$ cat config.mk
export PLATFORM = ihp-sg13g2
export DESIGN_NAME = gmii_rx_frame_ctrl
export DESIGN_NICKNAME = d
export VERILOG_FILES = /design/src/rtl/gmii_rx_frame_ctrl.sv
export SDC_FILE = /design/constraint.sdc
export NUM_CORES = 1
export LEC_CHECK = 0
export ABC_CLOCK_PERIOD_IN_PS = 1300
export BUFFER_PORTS_ARGS = -buffer_cell sg13g2_buf_1
export CORE_MARGIN = 24
export CORE_UTILIZATION = 50
export CTS_BUF_LIST = sg13g2_buf_8
export DETAILED_ROUTE_END_ITERATION = 8
export PLACE_DENSITY = 0.74
export SLEW_MARGIN = 20
export SYNTH_ARGS = -nofsm -noshare
export SYNTH_HDL_FRONTEND = slang
export SYNTH_SLANG_ARGS = --single-unit
$ cat constraint.sdc
create_clock -name gmii_rx_clk -period 1.3 [get_ports gmii_rx_clk]
set_clock_uncertainty 0.1 [all_clocks]
set_input_delay 0.195 -clock gmii_rx_clk [delete_from_list [all_inputs] [get_ports gmii_rx_clk]]
set_output_delay 0.195 -clock gmii_rx_clk [all_outputs]
set_load 0.02 [all_outputs]
$ cat src/rtl/gmii_rx_frame_ctrl.sv
// gmii_rx_frame_ctrl
// ------------------
// Per-port GMII receive frame controller (gmii_rx_clk domain). Strips the
// preamble/SFD, admits or rejects whole frames, enforces a minimum
// inter-frame gap and a maximum forwarded length, and keeps frame statistics.
//
// Ports:
//   gmii_rx_clk    in   receive clock
//   rst_n          in   asynchronous active-low reset
//   rx_en          in   port enable, sampled only on the first byte of a frame
//   clear_stats    in   synchronous clear of frame_cnt/drop_cnt (wins over increments)
//   gmii_rx_dv_in  in   raw PHY data valid
//   gmii_rxd_in    in   raw PHY data byte
//   gmii_rx_er_in  in   PHY receive error
//   gmii_rx_dv     out  cleaned data valid to the packer (registered)
//   gmii_rxd       out  cleaned data byte to the packer (registered)
//   frame_done     out  one-cycle pulse at the end of a forwarded frame
//   frame_len      out  byte count of the last forwarded frame
//   frame_err      out  error flag of the last forwarded frame (rx_er or truncated)
//   err_oversize   out  one-cycle pulse when a frame is truncated
//   frame_cnt      out  forwarded frames, saturating
//   drop_cnt       out  dropped frames, saturating
module gmii_rx_frame_ctrl #(
  parameter int unsigned MIN_IFG      = 4,
  parameter int unsigned MAX_FRAME    = 1522,
  parameter int unsigned MAX_PREAMBLE = 7
) (
  input  logic        gmii_rx_clk,
  input  logic        rst_n,
  input  logic        rx_en,
  input  logic        clear_stats,
  input  logic        gmii_rx_dv_in,
  input  logic [7:0]  gmii_rxd_in,
  input  logic        gmii_rx_er_in,
  output logic        gmii_rx_dv,
  output logic [7:0]  gmii_rxd,
  output logic        frame_done,
  output logic [15:0] frame_len,
  output logic        frame_err,
  output logic        err_oversize,
  output logic [15:0] frame_cnt,
  output logic [15:0] drop_cnt
);

  localparam logic [2:0] ST_IDLE     = 3'd0;
  localparam logic [2:0] ST_PREAMBLE = 3'd1;
  localparam logic [2:0] ST_FORWARD  = 3'd2;
  localparam logic [2:0] ST_DISCARD  = 3'd3;
  localparam logic [2:0] ST_GAP      = 3'd4;

  localparam logic [7:0]  BYTE_PRE    = 8'h55;
  localparam logic [7:0]  BYTE_SFD    = 8'hD5;
  localparam logic [15:0] MAX_FRAME_C = 16'(MAX_FRAME);
  localparam logic [15:0] MIN_IFG_C   = 16'(MIN_IFG);
  localparam logic [7:0]  MAX_PRE_C   = 8'(MAX_PREAMBLE);

  logic [2:0]  state_q, state_d;
  logic [7:0]  pre_cnt_q, pre_cnt_d;
  logic [15:0] len_q, len_d;
  logic        err_q, err_d;
  logic [15:0] gap_cnt_q, gap_cnt_d;

  logic        fwd_s, done_s, trunc_s, drop_s;

  logic        rx_dv_q;
  logic [7:0]  rxd_q;
  logic        frame_done_q, frame_err_q, err_oversize_q;
  logic [15:0] frame_len_q, frame_cnt_q, drop_cnt_q;

  // Next-state and per-cycle event decode for the frame FSM.
  always_comb begin
    state_d   = state_q;
    pre_cnt_d = pre_cnt_q;
    len_d     = len_q;
    err_d     = err_q;
    gap_cnt_d = gap_cnt_q;
    fwd_s     = 1'b0;
    done_s    = 1'b0;
    trunc_s   = 1'b0;
    drop_s    = 1'b0;
    case (state_q)
      ST_IDLE: begin
        if (gmii_rx_dv_in) begin
          len_d = 16'd0;
          err_d = 1'b0;
          if (rx_en && (gmii_rxd_in == BYTE_PRE)) begin
            state_d   = ST_PREAMBLE;
            pre_cnt_d = 8'd1;
          end else if (rx_en && (gmii_rxd_in == BYTE_SFD)) begin
            state_d = ST_FORWARD;
          end else begin
            state_d = ST_DISCARD;
            drop_s  = 1'b1;
          end
        end else begin
          state_d = ST_IDLE;
        end
      end
      ST_PREAMBLE: begin
        if (!gmii_rx_dv_in) begin
          state_d   = ST_GAP;
          gap_cnt_d = 16'd1;
          drop_s    = 1'b1;
        end else if (gmii_rxd_in == BYTE_PRE) begin
          // Count would exceed the limit with this byte.
          if (pre_cnt_q >= MAX_PRE_C) begin
            state_d = ST_DISCARD;
            drop_s  = 1'b1;
          end else begin
            pre_cnt_d = pre_cnt_q + 8'd1;
          end
        end else if (gmii_rxd_in == BYTE_SFD) begin
          state_d = ST_FORWARD;
        end else begin
          state_d = ST_DISCARD;
          drop_s  = 1'b1;
        end
      end
      ST_FORWARD: begin
        if (!gmii_rx_dv_in) begin
          state_d   = ST_GAP;
          gap_cnt_d = 16'd1;
          done_s    = 1'b1;
        end else if (len_q >= MAX_FRAME_C) begin
          // MAX_FRAME bytes already forwarded and the frame continues.
          state_d = ST_DISCARD;
          done_s  = 1'b1;
          trunc_s = 1'b1;
        end else begin
          fwd_s = 1'b1;
          len_d = len_q + 16'd1;
          err_d = err_q | gmii_rx_er_in;
        end
      end
      ST_DISCARD: begin
        if (!gmii_rx_dv_in) begin
          state_d   = ST_GAP;
          gap_cnt_d = 16'd1;
        end else begin
          state_d = ST_DISCARD;
        end
      end
      ST_GAP: begin
        if (gmii_rx_dv_in) begin
          state_d = ST_DISCARD;
          drop_s  = 1'b1;
        end else if ((gap_cnt_q + 16'd1) >= MIN_IFG_C) begin
          state_d   = ST_IDLE;
          gap_cnt_d = 16'd0;
        end else begin
          gap_cnt_d = gap_cnt_q + 16'd1;
        end
      end
      default: begin
        state_d = ST_IDLE;
      end
    endcase
  end

  // FSM state and frame bookkeeping registers.
  always_ff @(posedge gmii_rx_clk or negedge rst_n) begin
    if (!rst_n) begin
      state_q   <= ST_IDLE;
      pre_cnt_q <= 8'd0;
      len_q     <= 16'd0;
      err_q     <= 1'b0;
      gap_cnt_q <= 16'd0;
    end else begin
      state_q   <= state_d;
      pre_cnt_q <= pre_cnt_d;
      len_q     <= len_d;
      err_q     <= err_d;
      gap_cnt_q <= gap_cnt_d;
    end
  end

  // Registered byte stream and end-of-frame reporting.
  always_ff @(posedge gmii_rx_clk or negedge rst_n) begin
    if (!rst_n) begin
      rx_dv_q        <= 1'b0;
      rxd_q          <= 8'h00;
      frame_done_q   <= 1'b0;
      frame_len_q    <= 16'd0;
      frame_err_q    <= 1'b0;
      err_oversize_q <= 1'b0;
    end else begin
      rx_dv_q        <= fwd_s;
      rxd_q          <= fwd_s ? gmii_rxd_in : 8'h00;
      frame_done_q   <= done_s;
      err_oversize_q <= trunc_s;
      if (done_s) begin
        frame_len_q <= len_q;
        frame_err_q <= trunc_s | err_q;
      end
    end
  end

  // Saturating statistics; clear_stats takes priority over an increment.
  always_ff @(posedge gmii_rx_clk or negedge rst_n) begin
    if (!rst_n) begin
      frame_cnt_q <= 16'd0;
      drop_cnt_q  <= 16'd0;
    end else if (clear_stats) begin
      frame_cnt_q <= 16'd0;
      drop_cnt_q  <= 16'd0;
    end else begin
      if (done_s && (frame_cnt_q != 16'hFFFF)) begin
        frame_cnt_q <= frame_cnt_q + 16'd1;
      end
      if (drop_s && (drop_cnt_q != 16'hFFFF)) begin
        drop_cnt_q <= drop_cnt_q + 16'd1;
      end
    end
  end

  assign gmii_rx_dv   = rx_dv_q;
  assign gmii_rxd     = rxd_q;
  assign frame_done   = frame_done_q;
  assign frame_len    = frame_len_q;
  assign frame_err    = frame_err_q;
  assign err_oversize = err_oversize_q;
  assign frame_cnt    = frame_cnt_q;
  assign drop_cnt     = drop_cnt_q;

endmodule

==> out/metrics.cfg <==
[sta]
worstMarginPinSlew_ns = 0.269
fmaxAchievable_mhz = 724
hold_ws_ns = 0.0809
rsz0062_at_grt = yes
relSlewSlack_pct = 89.3
fanout_violations = 1
setup_violations = 18
fin_crit_sh_pct = 106
finalCriticalPeriod_ns = 1.38
final-hold-violation-count = 0
slew_violations = 0
setup_slack_ns = -0.0819

[pwr]
sw_frac_of_total_pct = 19.3
power_density_nw_per_um2 = 645
switchingPower_mw = 1.30
power_frac_clock_pct = 25.5
seqPwrFrac_pct = 61.4
power_leakage_nw = 370
ir_drop_mv = 10.7
p_int_mw = 5.42
comb_power_share_pct = 13.1

[cells_and_area]
area_delta_synth_final_pct = 29.4
final_area_um2 = 10400
diodes = 0
nets = 665
fillerInstances = 733
drive_gt1_share_pct = 17.5

[clock_network]
cts_buffers = 17
clkSinkCount = 90
cts_tree = done
htreeDepth = 4
clock-root-buffer = buf_8
clk_pin_slew_ns = 0.03
clk_path_buf_depth = 2
cts_hold_buf = 0
clk_latency_ns = 0.23

[floorplan]
die_w_um = 175
row_count = 32
initial_core_util_pct = 52.6
die_area_um2 = 30600
taps = 0
num_io_pins = 74
fp.dieH_um = 175
core_area_um2 = 15300

[yosys]
seq_area_frac_synth_pct = 54.7
syn_area_um2 = 8060
yosysWarnings = 1
synth_cell_types = 34
synth_cells = 440
syn-num-nets = 454
syn_avg_cell_area_um2 = 18.3
ys_seq_elements = 90
ys.flop_type = dfrbpq_1

[global_route]
grt_pass1_vias = 4060
overflow = 0
grt_start_max_net_pins = 17
grt_pass1_wl_um = 25600
gr-usage-all-layers_pct = 7.09
antenna_found_initial = 0

[routing]
drt-initial-drc-count = 212
dr_total_vias = 3748
drtAntennaViolNets = 0
vias_per_cell = 5.64
wirelength_um = 15800
dr.pass1.iters = 4
route.detailed.drc = 0
wl_per_cell_um = 23.8

[worst_setup_path]
crit_path_max_incr_delay_ns = 0.18
crit_chain = and4_1 > and2_2 > nand4_1 > buf_4 > nor3_2 > buf_2 > nor4_2 > mux2_1
crit_arrival_ns = 1.39
worstPathMaxFanout = 4
slowest_stage = dfrbpq_2
path_class = reg2reg
crit_path_end_kind = flop
crit_required_ns = 1.31
path_delay_family = simple AND/OR/NAND/NOR gates
start_kind = flop
path_buf_inv = 2

[placed_design]
routabilityCongestion = 0.517
dp_hpwl_um = 12100
io_buffers = 73
place_area_um2 = 9500

[outcome]
status = finished with violations
violations = max-fanout violations, negative setup slack

[run]
cap_violations = 0

[worst_hold_path]
hold_path.class = in2reg

[power by group through the flow]
stage / combinational [mW] / sequential, mW / clock (mW)
3_3_place_gp: 0.787 / 4.14 / 0
4_1_cts: 0.829 / 4.11 / 1.75
2_1_floorplan: 0.413 / 4.21 / 0
5_1_grt: 0.971 / 4.14 / 1.86
6_report: 0.881 / 4.12 / 1.72
3_5_place_dp: 0.804 / 4.15 / 0
[stage by stage]
| step | power, mW | setup TNS [ns] | utilization (%) | cells | setup WS [ns] |
|---|---|---|---|---|---|
| 2_1_floorplan | 4.62 | -1.06 | - | 440 | -0.107 |
| 3_3_place_gp | 4.93 | -1.72 | 62.0 | 618 | -0.107 |
| 3_5_place_dp | 4.95 | -2.68 | 62.0 | 618 | -0.101 |
| 4_1_cts | 6.69 | -1.27 | 66.8 | 660 | -0.0847 |
| 5_1_grt | 6.97 | -4.14 | 68.0 | 664 | -0.155 |
| 6_report | 6.72 | -0.857 | 68.0 | 664 | -0.0819 |
[per-layer routing]
metal | wire length [um] | GRT usage, %
Metal4 | 242 | 0
Metal2 | 9080 | 18.5
Metal3 | 6460 | 10.7
Metal5 | 0 | 0
[cell usage after synthesis (all sizes together), types with 11 or more instances]
cell | instances | area [um^2]
dfrbpq | 90 | 4410
nor2 | 49 | 367
and2 | 29 | 265
mux2 | 29 | 526
nand2 | 29 | 210
buf | 25 | 259
nor3 | 25 | 299
a21oi | 21 | 196
nand3 | 19 | 172
inv | 18 | 98.0
nand4 | 16 | 174
nor4 | 16 | 229
nor2b | 15 | 136
o21ai | 11 | 99.8
xnor2 | 11 | 160
[logic make-up after synthesis]
group | after synthesis | share of synthesized area (%)
flip-flops | 90 | 54.7
multiplexers | 29 | 6.53
AND/OR/NAND/NOR | 220 | 26.2
XOR/XNOR | 18 | 3.24
AO/OA/AOI/OAI | 40 | 4.95
buffers and inverters | 43 | 4.43
[cells in the final DEF (no fill, tap or decap), types with 17 or more instances in the layout]
cell type / Yosys / final
dfrbpq_1: 90 / 78
nand3_1: 19 / 19
nand2_1: 29 / 27
buf_1: 12 / 183
buf_8: 3 / 27
nor2_1: 46 / 43
buf_2: 8 / 19
nor3_2: 10 / 17
inv_1: 18 / 33
and2_1: 28 / 27
mux2_1: 29 / 29
[state kept, by name, summed over array words and instances, names as in the netlist]
name,count
err_q,1
gmii_rxd,8
len_q,16
drop_cnt,16
pre_cnt_q,8
frame_err,1
frame_done,1
frame_cnt,16
gmii_rx_dv,1
state_q,3
frame_len,16
gap_cnt_q,2
err_oversize,1
[path summary, 6_finish.rpt]
path | from | endpoint | slack (ns) | cells past startpoint
min | gmii_rx_er_in | err_q | 0.08 | 3
min reg2reg | pre_cnt_q[7] | pre_cnt_q[7] | 0.17 | 1
max | drop_cnt[0] | drop_cnt[10] | -0.08 | 8
max in group asynchronous | rst_n | frame_len[13] | 0.45 | 3
max reg2reg | drop_cnt[0] | drop_cnt[10] | -0.08 | 8
min in group asynchronous | rst_n | len_q[10] | 0.36 | 2
[final cells by class]
| class | count | area, um^2 | area share [%] |
|---|---|---|---|
| Multi-Input combinational cell | 307 | 3510 | 33.7 |
| Clock buffer | 17 | 401 | 3.85 |
| Sequential cell | 90 | 4430 | 42.5 |
| Inverter | 18 | 98.0 | 0.940 |
| Timing Repair Buffer | 217 | 1900 | 18.2 |
| Clock inverter | 15 | 81.6 | 0.783 |
[tightest hold or removal path, delay by kind of cell]
kind                   cells  cell delay, ns
AO/OA/AOI/OAI              1            0.07
buffers and inverters      1            0.08
AND/OR/NAND/NOR            1            0.03
[repair_timing]
item                                    4_1_cts  5_1_grt
endpoints found under the setup margin       56       65
setup buffers                                10        8
endpoints found under the hold margin         0        0
pin swaps                                    24       51
resized for setup                            25       29
Power figures use the tool's default switching activity.
